`src/rtl/pe_pkg.sv`:
```
`default_nettype none
// ============================================================================
//  Module      : pe_pkg
//  Description : Shared types and constants for the PE dot-product sequencer.
//                Holds the controller state encoding and the fixed-point
//                data format shared with my_pe (32-bit two's complement Q24.8).
//  Revision    : 1.0 - initial release
// ============================================================================
package pe_pkg;

    localparam int DATA_W      = 32;  // data word width
    localparam int FRAC_BITS   = 8;   // Q24.8 fractional bits (scaling lives in the PE)
    localparam int MAC_LAT_DEF = 4;   // xbip_multadd_0 latency

    typedef enum logic [2:0] {
        ST_IDLE      = 3'd0,
        ST_LOAD      = 3'd1,
        ST_CALC_RD   = 3'd2,
        ST_CALC_A    = 3'd3,
        ST_CALC_WAIT = 3'd4,
        ST_DONE      = 3'd5
    } pe_state_e;

endpackage
`default_nettype wire

```
`src/rtl/pe_dot_ctrl_if.sv`:
```
`default_nettype none
// ============================================================================
//  Module      : pe_stream_if / pe_bus_if
//  Description : Bus bundles for the PE dot-product sequencer.
//                pe_stream_if : valid/ready word stream from the vector source
//                               (tdata, tvalid driven by master; tready by slave).
//                pe_bus_if    : controller-to-PE bus (addr, we, din, ain, cin,
//                               valid driven by master; dout returned by the PE).
//  Revision    : 1.0 - initial release
// ============================================================================
interface pe_stream_if;
    import pe_pkg::*;

    logic [DATA_W-1:0] tdata;
    logic              tvalid;
    logic              tready;

    modport master (output tdata, output tvalid, input  tready);
    modport slave  (input  tdata, input  tvalid, output tready);
endinterface

interface pe_bus_if #(
    parameter int ADDR_W = 6
);
    import pe_pkg::*;

    logic [ADDR_W-1:0] addr;
    logic              we;
    logic [DATA_W-1:0] din;
    logic [DATA_W-1:0] ain;
    logic [DATA_W-1:0] cin;
    logic              valid;
    logic [DATA_W-1:0] dout;

    modport master (output addr, output we, output din, output ain,
                    output cin, output valid, input dout);
    modport slave  (input  addr, input  we, input  din, input  ain,
                    input  cin, input  valid, output dout);
endinterface
`default_nettype wire

```
`src/rtl/pe_dot_ctrl.sv`:
```
`default_nettype none
// ============================================================================
//  Module      : pe_dot_ctrl
//  Description : Sequencer for one my_pe processing element computing a full
//                fixed-point dot product sum(A[i]*B[i]).
//                Phase 1 streams LEN B words into the PE RAM; phase 2 streams
//                LEN A words, each held on pe_ain for one MAC while the
//                running accumulator is fed back through pe_cin.
//  Ports       : aclk, aresetn  - clock, synchronous active-low reset
//                start          - 1-cycle pulse, sampled only in IDLE
//                busy           - high in every state except IDLE
//                done           - 1-cycle pulse, result valid in that cycle
//                result         - final accumulator (Q24.8), held until next done
//                s_axis         - input word stream (B words then A words)
//                pe             - bus to the attached my_pe
//  Revision    : 1.0 - initial release
// ============================================================================
module pe_dot_ctrl
    import pe_pkg::*;
#(
    parameter int L_RAM_SIZE = 6,
    parameter int LEN        = 64,
    parameter int MAC_LAT    = MAC_LAT_DEF
) (
    input  wire logic              aclk,
    input  wire logic              aresetn,
    input  wire logic              start,
    output logic                   busy,
    output logic                   done,
    output logic [DATA_W-1:0]      result,
    pe_stream_if.slave             s_axis,
    pe_bus_if.master               pe
);

    localparam int WCNT_W = $clog2(MAC_LAT + 1);
    localparam logic [L_RAM_SIZE-1:0] LAST_IDX = L_RAM_SIZE'(LEN - 1);
    localparam logic [WCNT_W-1:0]     WCNT_END = WCNT_W'(MAC_LAT);

    pe_state_e               state_q, state_d;
    logic [L_RAM_SIZE-1:0]   idx_q, idx_d;
    logic [WCNT_W-1:0]       wcnt_q, wcnt_d;
    logic [DATA_W-1:0]       ain_q, ain_d;
    logic [DATA_W-1:0]       acc_q, acc_d;
    logic [DATA_W-1:0]       result_q, result_d;

    logic xfer;
    logic idx_last;
    logic mac_ready;

    assign xfer      = s_axis.tvalid && s_axis.tready;
    assign idx_last  = (idx_q == LAST_IDX);
    // pe_dvalid is not trusted; the MAC output is taken purely by cycle count.
    assign mac_ready = (wcnt_q == WCNT_END);

    // ------------------------------------------------------------------
    // FSM: state register
    // ------------------------------------------------------------------
    always_ff @(posedge aclk) begin
        if (!aresetn) begin
            state_q <= ST_IDLE;
        end else begin
            state_q <= state_d;
        end
    end

    // ------------------------------------------------------------------
    // FSM: next-state logic
    // ------------------------------------------------------------------
    always_comb begin
        state_d = state_q;
        case (state_q)
            ST_IDLE:      if (start)               state_d = ST_LOAD;
            ST_LOAD:      if (xfer && idx_last)    state_d = ST_CALC_RD;
            ST_CALC_RD:                            state_d = ST_CALC_A;
            ST_CALC_A:    if (xfer)                state_d = ST_CALC_WAIT;
            ST_CALC_WAIT: if (mac_ready)           state_d = idx_last ? ST_DONE : ST_CALC_RD;
            ST_DONE:                               state_d = ST_IDLE;
            default:                               state_d = ST_IDLE;
        endcase
    end

    // ------------------------------------------------------------------
    // FSM: outputs
    // ------------------------------------------------------------------
    always_comb begin
        busy          = (state_q != ST_IDLE);
        done          = (state_q == ST_DONE);
        result        = result_q;
        s_axis.tready = (state_q == ST_LOAD) || (state_q == ST_CALC_A);
        // Address is held at idx through CALC_RD/CALC_A/CALC_WAIT so the
        // registered RAM read keeps bin stable for the whole MAC.
        pe.addr       = idx_q;
        pe.we         = (state_q == ST_LOAD) && s_axis.tvalid;
        pe.din        = (state_q == ST_LOAD) ? s_axis.tdata : '0;
        pe.ain        = (state_q == ST_CALC_WAIT) ? ain_q : '0;
        pe.cin        = acc_q;
        pe.valid      = (state_q == ST_CALC_WAIT);
    end

    // ------------------------------------------------------------------
    // Datapath: index, wait counter, operand and accumulator registers
    // ------------------------------------------------------------------
    always_comb begin
        idx_d    = idx_q;
        wcnt_d   = wcnt_q;
        ain_d    = ain_q;
        acc_d    = acc_q;
        result_d = result_q;
        case (state_q)
            ST_IDLE: begin
                if (start) begin
                    idx_d = '0;
                    acc_d = '0;
                end
            end
            ST_LOAD: begin
                if (xfer) begin
                    idx_d = idx_last ? '0 : idx_q + L_RAM_SIZE'(1);
                end
            end
            ST_CALC_A: begin
                if (xfer) begin
                    ain_d  = s_axis.tdata;
                    wcnt_d = '0;
                end
            end
            ST_CALC_WAIT: begin
                if (mac_ready) begin
                    acc_d = pe.dout;
                    // Result is loaded on the final capture so it is already
                    // valid during the DONE cycle that carries the done pulse.
                    if (idx_last) begin
                        result_d = pe.dout;
                    end else begin
                        idx_d = idx_q + L_RAM_SIZE'(1);
                    end
                end else begin
                    wcnt_d = wcnt_q + WCNT_W'(1);
                end
            end
            default: ;
        endcase
    end

    always_ff @(posedge aclk) begin
        if (!aresetn) begin
            idx_q    <= '0;
            wcnt_q   <= '0;
            ain_q    <= '0;
            acc_q    <= '0;
            result_q <= '0;
        end else begin
            idx_q    <= idx_d;
            wcnt_q   <= wcnt_d;
            ain_q    <= ain_d;
            acc_q    <= acc_d;
            result_q <= result_d;
        end
    end

endmodule
`default_nettype wire

```
`src/flat_wrapper.sv`:
```
// flat-port wrapper written by rule: the top's interface ports become plain ports
module pe_dot_ctrl_flat import pe_pkg::*;
#(
    parameter int L_RAM_SIZE = 6,
    parameter int LEN        = 64,
    parameter int MAC_LAT    = MAC_LAT_DEF
)
  (aclk, aresetn, start, busy, done, result, s_axis_tdata, s_axis_tvalid, s_axis_tready, pe_addr, pe_we, pe_din, pe_ain, pe_cin, pe_valid, pe_dout);
  pe_stream_if s_axis_i ();
  pe_bus_if #(.ADDR_W(6)) pe_i ();
  input  wire logic aclk;
  input  wire logic aresetn;
  input  wire logic start;
  output logic busy;
  output logic done;
  output logic [DATA_W-1:0] result;
  input wire logic [$bits(s_axis_i.tdata)-1:0] s_axis_tdata;
  input wire logic [$bits(s_axis_i.tvalid)-1:0] s_axis_tvalid;
  output wire logic [$bits(s_axis_i.tready)-1:0] s_axis_tready;
  output wire logic [$bits(pe_i.addr)-1:0] pe_addr;
  output wire logic [$bits(pe_i.we)-1:0] pe_we;
  output wire logic [$bits(pe_i.din)-1:0] pe_din;
  output wire logic [$bits(pe_i.ain)-1:0] pe_ain;
  output wire logic [$bits(pe_i.cin)-1:0] pe_cin;
  output wire logic [$bits(pe_i.valid)-1:0] pe_valid;
  input wire logic [$bits(pe_i.dout)-1:0] pe_dout;
  assign s_axis_i.tdata = s_axis_tdata;
  assign s_axis_i.tvalid = s_axis_tvalid;
  assign s_axis_tready = s_axis_i.tready;
  assign pe_addr = pe_i.addr;
  assign pe_we = pe_i.we;
  assign pe_din = pe_i.din;
  assign pe_ain = pe_i.ain;
  assign pe_cin = pe_i.cin;
  assign pe_valid = pe_i.valid;
  assign pe_i.dout = pe_dout;
  pe_dot_ctrl #(.L_RAM_SIZE(L_RAM_SIZE), .LEN(LEN), .MAC_LAT(MAC_LAT)) u_core (.aclk(aclk), .aresetn(aresetn), .start(start), .busy(busy), .done(done), .result(result), .s_axis(s_axis_i), .pe(pe_i));
endmodule
```
`config.mk`:
```
export PLATFORM = ihp-sg13g2
export DESIGN_NAME = pe_dot_ctrl_flat
export DESIGN_NICKNAME = d
export VERILOG_FILES = /design/src/rtl/pe_pkg.sv /design/src/rtl/pe_dot_ctrl_if.sv /design/src/rtl/pe_dot_ctrl.sv /design/src/flat_wrapper.sv
export SDC_FILE = /design/constraint.sdc
export NUM_CORES = 1
export LEC_CHECK = 0
export BUFFER_PORTS_ARGS = -buffer_cell sg13g2_buf_2
export CORE_MARGIN = 30
export CORE_UTILIZATION = 38
export CTS_CLUSTER_SIZE = 8
export DETAILED_ROUTE_END_ITERATION = 6
export PLACE_DENSITY = 0.73
export RECOVER_POWER = 100
export SLEW_MARGIN = 0
export SYNTH_ARGS = -nofsm -noshare
export SYNTH_HDL_FRONTEND = slang
export SYNTH_SLANG_ARGS = --single-unit
```
`constraint.sdc`:
```
create_clock -name aclk -period 1.7 [get_ports aclk]
set_clock_uncertainty 0.2 [all_clocks]
set_input_delay 0.255 -clock aclk [delete_from_list [all_inputs] [get_ports aclk]]
set_output_delay 0.255 -clock aclk [all_outputs]
set_load 0.05 [all_outputs]
```
Yosys cells after proc, flatten, opt, wreduce, memory -nomap -nowiden
Cells that the tools add are included.

Memory bits (read-only): 0. Flip-flop bits (word level): 108. Output and inout port bits: 139. Bits in latches: 0. Memories kept: 0. RAM bits: 0.

Muxes and demuxes: 20. $lt $le $gt $ge: 0. Reduce and logical (&&, ||, !) cells: 15. Bitwise gates (word level): 0. Shift operators: 0. $mul: 0. Add/subtract/negate cells: 2. Equal/unequal tests: 14. Divide/modulo/power cells: 0.

Operators with widths (count): 32-bit two-way mux (4); 32-bit case mux with 2 select lines (1); 6-bit two-way mux (5); 3-bit two-way mux (7); 6-bit case mux with 3 select lines (1); 3-bit case mux with 5 select lines (1); 3-bit equality test, second input constant (3); 3-bit AND reduction (3); 2-bit by 1-bit inequality test with 1-bit output, second input constant (4); 6-bit by 1-bit adder with 6-bit output, second input constant (1); 3-bit by 2-bit equality test with 1-bit output, second input constant (2); 6-bit equality test, second input constant (1); 2-bit inequality test, second input constant (3); 3-bit case mux with 2 select lines (1); 3-bit nonzero test (2); 5-bit AND reduction (1); 4-bit AND reduction (1); 2-bit nonzero test (2); 3-bit by 1-bit adder with 3-bit output, second input constant (1); 3-bit by 1-bit equality test with 1-bit output, second input constant (1); 1-bit logical AND (3); 3-bit logical NOT (1); 2-bit AND reduction (1); 1-bit logical OR (1).

Longest topological paths before layout
Gate-level depths: netlist of run 1.

Word-level depth: 6. Mapped depth: 8. Depth with buffers taken out: 5.

Worst setup path after synthesis of run 1
OpenSTA, ideal clock, no wires.

Kind: register to output. From: reg u_core.state_q[1]. To: out pe_ain[22]. Stages on the path, launching flop included: 7. Path slack: 0.196 ns. Required time: 1.245 ns. Arrival: 1.049 ns. Cells stage by stage: dfrbpq_1 buf_16 nor2_2 nand2_1 inv_1 buf_2 and2_1.

Longest elaborated chain between the ends: 2.

RTL lines: start: declaration (line pe_dot_ctrl.sv:39) `pe_state_e state_q, state_d;`; start signal: assignment (line pe_dot_ctrl.sv:62) `state_q <= state_d;`; 3-bit equality test; net pe_valid (line flat_wrapper.sv:25) `output wire logic [$bits(pe_i.valid)-1:0] pe_valid;`; 32-bit two-way mux (line pe_dot_ctrl.sv:95) `pe.ain = (state_q == ST_CALC_WAIT) ? ain_q : '0;`; end: declaration (line flat_wrapper.sv:23) `output wire logic [$bits(pe_i.ain)-1:0] pe_ain;`.

The timed path passes the listed nets, and every way through them passes these cells.

Worst setup path after layout of run 1
From: reg u_core.state_q[1]. To: out pe_din[30].

Longest elaborated chain between the ends: 2.

RTL lines: 3-bit by 1-bit equality test with 1-bit output (line pe_dot_ctrl.sv:94) `pe.din = (state_q == ST_LOAD) ? s_axis.tdata : '0;`; 32-bit two-way mux (line pe_dot_ctrl.sv:94); end: declaration (line flat_wrapper.sv:22) `output wire logic [$bits(pe_i.din)-1:0] pe_din;`.

No other way between the ends.

==> impl_metrics.json, run 1 <==
{
  "run_status": "complete, but fails checks",
  "failed_checks": "fanout limit",
  "tritoncts": "built",
  "top_level_ports": 207,
  "layout-drive-gt1-share_pct": 18.6,
  "floorplan.rows": 41,
  "cts_num_sinks": 108,
  "share_comb_of_total_power_pct": 10.2,
  "cp_cell_sequence": "buf_8, inv_2, and2_2, buf_2, and2_1, buf_4",
  "worstSetupStartpointType": "flop",
  "place.detailed.hpwl_mm": 21.1,
  "syn_area_per_cell_um2": 16.5,
  "die-width_um": 217,
  "max_freq_mhz": 610,
  "period_needed_ns": 1.64,
  "ctsHtreeMaxLevel": 4,
  "p_sw_share_pct": 17.2,
  "worstReg2RegStart": "u_core.state_q[0]",
  "setup_repair_after_global_routing_missed_its_margin": "true",
  "taps": 0,
  "max_stage_delay_ns": 0.21,
  "antenna_cells_inserted": 0,
  "fp.coreArea_um2": 24300,
  "layout.nets": 1072,
  "slew_headroom_pct": 87.3,
  "finalMaxSlewViolations": 0,
  "design_power_total_mw": 6.25,
  "setup_violations": 0,
  "clk_transition_reported_paths_ns": 0.03,
  "drt_pass1_iterations": 4,
  "drv_cap": 0,
  "power.ir.vdd_worst_mv": 7.34,
  "synth.ff_latch_count": 108,
  "setup-tns-final_ns": 0,
  "grt_start_max_net_pins": 17,
  "power_frac_clock_pct": 34.2,
  "grt_pass1_wl_mm": 39.0,
  "netlist_instances": 569,
  "viasPerCell": 5.33,
  "worst-slew-pin-transition_ns": 0.318,
  "drt.antenna.violating_nets": 0,
  "synth.top_cell.area_share_pct": 56.3,
  "grt_use_total_pct": 7.32,
  "setup.worst_path.start": "u_core.state_q[1]",
  "die-area_um2": 47200,
  "overflow_after_grt": 0,
  "layout_worst_path_cycle_share_pct": 96.4,
  "ys_types": 35,
  "num_vias": 5366,
  "mostFrequentLayoutCell": "buf_1",
  "clk_root_buf": "buf_8",
  "initial_antenna_violation_count": 0,
  "worst_skew_pair.late_latency_ns": 0.29,
  "hold_path.class": "input port to flop",
  "seqPwrFrac_pct": 55.6,
  "seq_area_frac_synth_pct": 56.3,
  "synth_largest_area_cell": "dfrbpq_1",
  "signed_area_change_from_the_synthesized_netlist_to_the_final_layout_pct": 52.5,
  "total_leakage_power_nw": 726,
  "cpLargestDelayFamily": "buffers and inverters",
  "hold_violations": 0,
  "power_report.internal_total_mw": 5.18,
  "critPathSlowestCell": "dfrbpq_2",
  "place_congestion": 0.545,
  "routed_wire_length_per_instance_um": 27.0,
  "detailed_route_wire_length_mm": 27.2,
  "drv_fanout": 1,
  "cp_data_required_time_ns": 1.24,
  "layout.cells.most_common_list": "145 x buf_1, 111 x buf_2, 108 x tiehi",
  "drc_errors": 0,
  "synth_top_flop_cell": "dfrbpq_1",
  "chipHeight_um": 217,
  "cts-buffers-inserted": 17,
  "critical_path_peak_fanout": 7,
  "netlist_area_um2": 9390,
  "critPathBufInv": 4,
  "top_area_cells_in_the_synthesized_netlist": "dfrbpq_1 56%, nand2_1 7.9%, a21oi_1 7.3%",
  "crit_type": "flop to output pin",
  "cp.arrival_ns": 1.18,
  "first_global_vias": 5295,
  "critPathCaptureType": "output pin",
  "worst_hold_startpoint": "s_axis_tvalid",
  "port-buffer-count": 206,
  "violation_count_after_the_first_detailed_routing_iteration": 289,
  "power_per_standard_cell_area_nw_per_um2": 436,
  "synth.yosys.warnings": 1,
  "floorplan.initialDensity_pct": 38.6,
  "power_switching_mw": 1.07,
  "cts-root-to-sink-buffers": 2
}
-- logic make-up after synthesis --
group,synth area share (%)
compound gates,12.6
xor+xnor,0.155
buf+inv,6.08
flops,56.3
other cells,0.0773
simple gates,24.8
-- worst register-to-register path, stage by stage, from the launching register on --
cell	delay, ns
dfrbpq_2	0.20
buf_1	0.08
or2_2	0.16
nor4_2	0.16
buf_8	0.12
buf_1	0.16
buf_1	0.19
nand3_1	0.11
a21oi_1	0.08
-- cell type report --
type                    instances  area, um^2
repair buffers                360        3890
clock inverters                 4        21.8
clock buffers                  17         749
tie cells                     108         784
inverters                       8        54.4
fillers                      1316       10000
flip-flops and latches        108        5300
multi-input cells             401        3540
-- per-stage QoR --
step | util [%] | cells | setup slack (ns) | hold WS (ns) | instance area, um^2
6_report | 58.9 | 1006 | 0.0612 | 0.0701 | 14300
5_1_grt | 58.9 | 1006 | -0.0174 | 0.0733 | 14300
2_1_floorplan | - | 676 | 0.196 | 0.0766 | 10200
3_5_place_dp | 50.0 | 915 | 0.146 | 0.0899 | 12200
3_3_place_gp | 50.0 | 915 | 0.189 | 0.0859 | 12200
4_1_cts | 58.0 | 1002 | -0.00564 | 0.0408 | 14100
-- what timing repair did --
action,CTS,global route
pin swaps,0,3
setup buffers,1,4
gates resized for setup,24,50
endpoints found under the setup margin,63,62
hold buffers,65,0
hold endpoints to repair,99,0
-- power groups by stage --
| stage | sequential (mW) | clock [mW] | combinational, mW |
|---|---|---|---|
| after floorplan | 3.51 | 0 | 0.296 |
| after global placement | 3.51 | 0 | 0.445 |
| after detailed placement | 3.51 | 0 | 0.447 |
| after CTS | 3.47 | 2.19 | 0.558 |
| after global routing | 3.47 | 2.27 | 0.681 |
| final | 3.48 | 2.14 | 0.639 |
-- cells in the mapped netlist (3+ instances only) --
master,number
a21oi_1,76
a22oi_1,36
and2_1,67
and3_1,3
buf_1,22
buf_2,21
buf_4,3
buf_8,3
dfrbpq_1,108
inv_1,6
nand2_1,102
nand2b_1,4
nand3_1,36
nand3b_1,3
nor2_1,43
nor3_1,6
o21ai_1,8
-- final timing paths --
kind,slack [ns],to,cells past startpoint
setup / recovery,0.06,pe_din[30],6
hold / removal,0.07,u_core.state_q[1],4
hold reg to reg,0.09,u_core.result[9],2
setup reg to reg,0.12,u_core.result[30],8
-- registers in the layout, summed over array words and instances, names as in the netlist --
name	count
u_core.result	32
u_core.pe.addr	6
u_core.ain_q	32
u_core.state_q	3
u_core.pe.cin	32
u_core.wcnt_q	3
-- metal layers --
layer	GRT usage [%]	wire length, um	vias up
Metal5	0	0	-
Metal3	9.91	9890	173
Metal4	0	1100	0
Metal1	-	-	2760
Metal2	20.5	16200	2433
(Power assumes the default switching activity.)
==> run 2, diff against run 1 <==
Settings changed: CTS_BUF_LIST from default to sg13g2_buf_8.
==> run 2 against run 1 <==
Net effect: hold slack got worse by 0.052 ns; worst setup slack better by 0.037 ns; register-to-register slack gained 0.02 ns; cell area is 5.8% lower; flip-flop and latch count did not move; sequential share of layout area rose by 2.3 points; sequential power about the same; global-route usage shrank 0.065 points; via count shrank 1.8%; highest routed layer is now Metal5; largest cell class unchanged; the run still ends with fanout limit unresolved.
==> impl_metrics.json, run 2 (synthesis results as in run 1) <==
{
  "antenna_cells_inserted": 0,
  "layout_worst_path_cycle_share_pct": 94.2,
  "taps": 0,
  "num-fill-cells": 1424,
  "floorplan.initialDensity_pct": 38.6,
  "setup_violations": 0,
  "die-width_um": 217,
  "clk_root_buf": "buf_8",
  "wl_metal3_mm": 9.82,
  "setup_repair_after_global_routing_missed_its_margin": "false",
  "drc_errors": 0,
  "finalCoreUtilization_pct": 55.5,
  "worst_hold_startpoint": "pe_dout[31]",
  "place.detailed.hpwl_mm": 21.1,
  "fp.coreArea_um2": 24300,
  "failed_checks": "fanout limit",
  "worstSetupStartpointType": "flop",
  "clk_transition_reported_paths_ns": 0.03,
  "drt_pass1_iterations": 4,
  "power_per_standard_cell_area_nw_per_um2": 397,
  "layout-drive-gt1-share_pct": 16.8,
  "routed_wire_length_per_instance_um": 26.3,
  "rrSetupSlack_ns": 0.14,
  "holdPathEnd": "u_core.result[31]",
  "cts-buffers-inserted": 17,
  "critPathCaptureType": "output pin",
  "slew_headroom_pct": 87.6,
  "floorplan.rows": 41,
  "cts-root-to-sink-buffers": 2,
  "drt-metal2-wl_mm": 15.5,
  "drt.antenna.violating_nets": 0,
  "signed_area_change_from_the_synthesized_netlist_to_the_final_layout_pct": 43.7,
  "ctsHtreeMaxLevel": 4,
  "num_vias": 5268,
  "hold_violations": 0,
  "cts_num_sinks": 108,
  "worst-slew-pin-transition_ns": 0.312,
  "destination_of_the_worst_register_to_register_timing_path": "u_core.pe.cin[19]",
  "layout.area.seq_um2": 5290,
  "total_leakage_power_nw": 741,
  "cp_data_required_time_ns": 1.24,
  "first_global_vias": 5266,
  "violation_count_after_the_first_detailed_routing_iteration": 228,
  "die-area_um2": 47200,
  "grt_start_max_net_pins": 17,
  "cp.arrival_ns": 1.15,
  "mostFrequentLayoutCell": "buf_1",
  "top_level_ports": 207,
  "port-buffer-count": 206,
  "overflow_after_grt": 0,
  "run_status": "complete, but fails checks",
  "max_freq_mhz": 624,
  "layout.nets": 1063,
  "viasPerCell": 5.28,
  "power.ir.vdd_worst_mv": 5.94,
  "drv_fanout": 1,
  "drv_cap": 0,
  "area_of_combinational_cells_with_multiple_inputs_um2": 3530,
  "chipHeight_um": 217,
  "period_needed_ns": 1.60,
  "crit_type": "flop to output pin",
  "worstReg2RegStart": "u_core.state_q[2]",
  "critical_path_peak_fanout": 8,
  "detailroute.wirelength.metal4_um": 890,
  "detailed_route_wire_length_mm": 26.2,
  "initial_antenna_violation_count": 0,
  "worst_skew_pair.late_latency_ns": 0.23,
  "hold_path_depth": 3,
  "hold_path.class": "input port to flop",
  "grt_use_total_pct": 7.26,
  "grt_pass1_wl_mm": 38.5,
  "place_congestion": 0.545,
  "layout.cells.most_common_list": "155 x buf_1, 125 x buf_2, 108 x tiehi",
  "finalMaxSlewViolations": 0,
  "tritoncts": "built",
  "path_depth_of_the_worst_reg2reg_path": 7,
  "setup-tns-final_ns": 0
}
-- run 2: stage by stage --
step                      total power [mW]  hold WS, ns  std cells  area, um^2  setup WS, ns
after global placement                3.95       0.0859        915       12200         0.189
after CTS                             5.40     0.000141        995       13600       0.00218
after floorplan                       3.80       0.0766        676       10200         0.196
final                                 5.36       0.0184        997       13500        0.0979
after global routing                  5.53      0.00474        997       13500       0.00412
after detailed placement              3.95       0.0899        915       12200         0.146
-- run 2: area by class of cell --
type / count / area share, %
inverter: 8 / 0.390
multi-input combinational: 401 / 26.2
timing repair buffer: 351 / 25.3
clock buffer: 17 / 2.97
sequential: 108 / 39.2
clock inverter: 4 / 0.161
tie: 108 / 5.81
-- run 2: how the worst max path moves through the flow --
| stage | to | startpoint | cells past startpoint |
|---|---|---|---|
| 6_report | pe_din[5] | u_core.state_q[1] | 6 |
| 5_1_grt | pe_din[24] | u_core.state_q[1] | 6 |
| 4_1_cts | pe_ain[2] | u_core.state_q[1] | 6 |
| 3_5_place_dp | pe_din[2] | u_core.state_q[0] | 5 |
| 3_3_place_gp | pe_din[5] | u_core.state_q[0] | 5 |
| 2_1_floorplan | pe_ain[22] | u_core.state_q[1] | 6 |
-- run 2: where the power goes --
part           internal, mW  total, mW  switching [mW]
Sequential             3.46       3.47         0.00892
Combinational         0.225      0.549           0.323
Clock                 0.736       1.34           0.602
Total                  4.42       5.36           0.934
-- run 2: what timing repair did --
| item | in CTS | in global routing |
|---|---|---|
| gates resized for setup | 4 | 18 |
| pin swaps | 0 | 1 |
| hold endpoints to repair | 61 | 3 |
| endpoints found under the setup margin | 55 | 59 |
| setup buffers | 1 | 0 |
| hold buffers | 58 | 2 |
-- run 2: per-layer routing --
layer,vias up,GRT usage (%),share of wire [%]
Metal3,131,10.1,37
Metal4,2,0,3.4
Metal1,2741,-,-
Metal2,2394,20.0,59
Metal5,-,0,0.031
-- run 2: critical path, stage by stage (launching register included) --
cell      delay [ns]
dfrbpq_2        0.21
buf_2           0.11
inv_1           0.05
and2_2          0.16
buf_4           0.14
and2_1          0.11
buf_4           0.13
==> run 3, diff against run 2 <==
Settings changed: CELL_PAD_IN_SITES_DETAIL_PLACEMENT from default to 0, CELL_PAD_IN_SITES_GLOBAL_PLACEMENT from default to 1, PLACE_DENSITY 0.73 to 0.89.
==> run 3 against run 2 <==
Net effect: the run still ends with fanout limit unresolved; critical path type is now flop to flop; sequential power about the same; wire length is 0.37% higher; total power grew 0.61%; non-clock buffer count decreased by 2; cell area rose by 0.44%; maximum frequency decreased by 2.0%; clock power about the same; core utilization is 0.25 points higher; hold slack got worse by 0.0029 ns; flip-flop and latch count unchanged; sequential share of layout area down 0.17 points.
==> impl_metrics.json, run 3 (synthesis results as in run 1) <==
{
  "power_report.internal_total_mw": 4.44,
  "hold_path.class": "input port to flop",
  "fp.coreArea_um2": 24300,
  "worst_skew_pair.late_latency_ns": 0.24,
  "postLayoutCellArea_um2": 13600,
  "die-width_um": 217,
  "drc_errors": 0,
  "power_per_standard_cell_area_nw_per_um2": 398,
  "port-buffer-count": 206,
  "cts_num_sinks": 108,
  "setup_violations": 0,
  "cts-buffers-inserted": 17,
  "num-fill-cells": 1377,
  "ctsHtreeMaxLevel": 4,
  "grt_start_max_net_pins": 17,
  "critPathCaptureType": "flop",
  "design_power_total_mw": 5.39,
  "taps": 0,
  "critical_path.most_common_cell": "buf_1",
  "die-area_um2": 47200,
  "clk_root_buf": "buf_8",
  "grt_use_total_pct": 7.15,
  "cp_cell_sequence": "nor2b_2, and2_2, buf_1, buf_1, buf_1, buf_1, buf_1, buf_1, buf_1, buf_1, a21oi_1, a221oi_1",
  "initial_antenna_violation_count": 0,
  "mostFrequentLayoutCell": "buf_1",
  "setup_slack_after_layout_ns": 0.0659,
  "first_global_vias": 5291,
  "drt.antenna.violating_nets": 0,
  "layout.area.seq_um2": 5290,
  "setup-tns-final_ns": 0,
  "worstSetupStartpointType": "flop",
  "floorplan.initialDensity_pct": 38.6,
  "grt_pass1_wl_mm": 38.0,
  "layout.nets": 1061,
  "drv_fanout": 1,
  "rrSetupSlack_ns": 0.07,
  "cp_data_required_time_ns": 1.59,
  "tritoncts": "built",
  "place_area_um2": 12200,
  "layout-drive-gt1-share_pct": 18.4,
  "power_switching_mw": 0.952,
  "period_needed_ns": 1.63,
  "failed_checks": "fanout limit",
  "max_stage_delay_ns": 0.21,
  "power_frac_clock_pct": 25.0,
  "violation_count_after_the_first_detailed_routing_iteration": 220,
  "clk_transition_reported_paths_ns": 0.04,
  "cpLargestDelayFamily": "buffers and inverters",
  "power.ir.vdd_worst_mv": 3.07,
  "signed_area_change_from_the_synthesized_netlist_to_the_final_layout_pct": 44.3,
  "top_level_ports": 207,
  "floorplan.rows": 41,
  "num_vias": 5123,
  "place_congestion": 0.597,
  "worst-slew-pin-transition_ns": 0.324,
  "post-place-ws_ns": 0.151,
  "routed_wire_length_per_instance_um": 26.4,
  "slew_headroom_pct": 87.1,
  "worst_hold_startpoint": "pe_dout[19]",
  "holdPathEnd": "u_core.result[19]",
  "critPathSlowestCell": "dfrbpq_2",
  "hold_path_depth": 3,
  "destination_of_the_worst_register_to_register_timing_path": "u_core.pe.addr[5]",
  "antenna_cells_inserted": 0,
  "detailed_route_wire_length_mm": 26.3,
  "share_comb_of_total_power_pct": 10.6,
  "seqPwrFrac_pct": 64.4,
  "overflow_after_grt": 0,
  "chipHeight_um": 217,
  "layout_worst_path_cycle_share_pct": 96.1,
  "hold_violations": 0,
  "drt_pass1_iterations": 4,
  "max_freq_mhz": 612,
  "drv_cap": 0,
  "place.detailed.hpwl_mm": 21.0,
  "critPathBufInv": 8,
  "cp.arrival_ns": 1.53,
  "total_leakage_power_nw": 750,
  "path_depth_of_the_worst_reg2reg_path": 12,
  "finalCoreUtilization_pct": 55.7,
  "critical_path_peak_fanout": 5,
  "cts-root-to-sink-buffers": 2,
  "worstReg2RegStart": "u_core.state_q[0]",
  "p_sw_share_pct": 17.7,
  "viasPerCell": 5.15,
  "layout.cells.most_common_list": "143 x buf_1, 132 x buf_2, 108 x tiehi",
  "finalMaxSlewViolations": 0,
  "run_status": "complete, but fails checks",
  "crit_type": "flop to flop",
  "area_of_combinational_cells_with_multiple_inputs_um2": 3530
}
[run 3: worst register-to-register path, stage by stage (launching register included)]
cell	delay (ns)
dfrbpq_2	0.21
nor2b_2	0.13
and2_2	0.15
buf_1	0.08
buf_1	0.06
buf_1	0.06
buf_1	0.07
buf_1	0.08
buf_1	0.08
buf_1	0.06
buf_1	0.08
a21oi_1	0.08
a221oi_1	0.14
[run 3: final cells by class]
| type | instances | area share (%) |
|---|---|---|
| clock inverters | 4 | 0.161 |
| repair buffers | 349 | 25.7 |
| inverters | 8 | 0.361 |
| tie cells | 108 | 5.78 |
| multi-input cells | 401 | 26.0 |
| flip-flops and latches | 108 | 39.0 |
| clock buffers | 17 | 2.96 |
[run 3: per-layer routing]
layer	vias up	track usage [%]	wire, um
Metal2	2320	16.2	13000
Metal4	0	0.0730	503
Metal5	-	0	0
Metal1	2736	-	-
Metal3	67	12.6	12800
[run 3: stage by stage]
step | instances | hold WS, ns
after detailed placement | 911 | 0.0887
after global routing | 995 | 0.00421
after CTS | 986 | 0.000340
final | 995 | 0.0155
after global placement | 911 | 0.0832
after floorplan | 676 | 0.0766
[run 3: worst max path at each step]
stage | start | endpoint | slack [ns] | cells after the start
after floorplan | u_core.state_q[1] | pe_ain[22] | 0.20 | 6
after global placement | u_core.pe.addr[1] | u_core.result[23] | 0.19 | 7
after detailed placement | u_core.state_q[0] | pe_din[16] | 0.15 | 6
after CTS | u_core.state_q[0] | pe_din[16] | 0.0004 | 6
after global routing | u_core.state_q[1] | pe_ain[16] | -0.04 | 7
final | u_core.state_q[0] | u_core.pe.addr[5] | 0.07 | 12
[run 3: power by group through the flow]
| stage | Sequential [mW] | Combinational (mW) | Clock [mW] |
|---|---|---|---|
| floorplan | 3.51 | 0.296 | 0 |
| global placement | 3.51 | 0.461 | 0 |
| finish | 3.47 | 0.572 | 1.35 |
| global route | 3.47 | 0.613 | 1.48 |
| CTS | 3.47 | 0.540 | 1.40 |
| detailed placement | 3.51 | 0.462 | 0 |
[run 3: timing repair]
item / 4_1_cts / 5_1_grt
setup buffers: 1 / 8
endpoints found under the setup margin: 44 / 51
endpoints found under the hold margin: 55 / 1
hold buffers: 53 / 1
resized for setup: 3 / 17
pin swaps: 0 / 1
gates cloned: 0 / 0
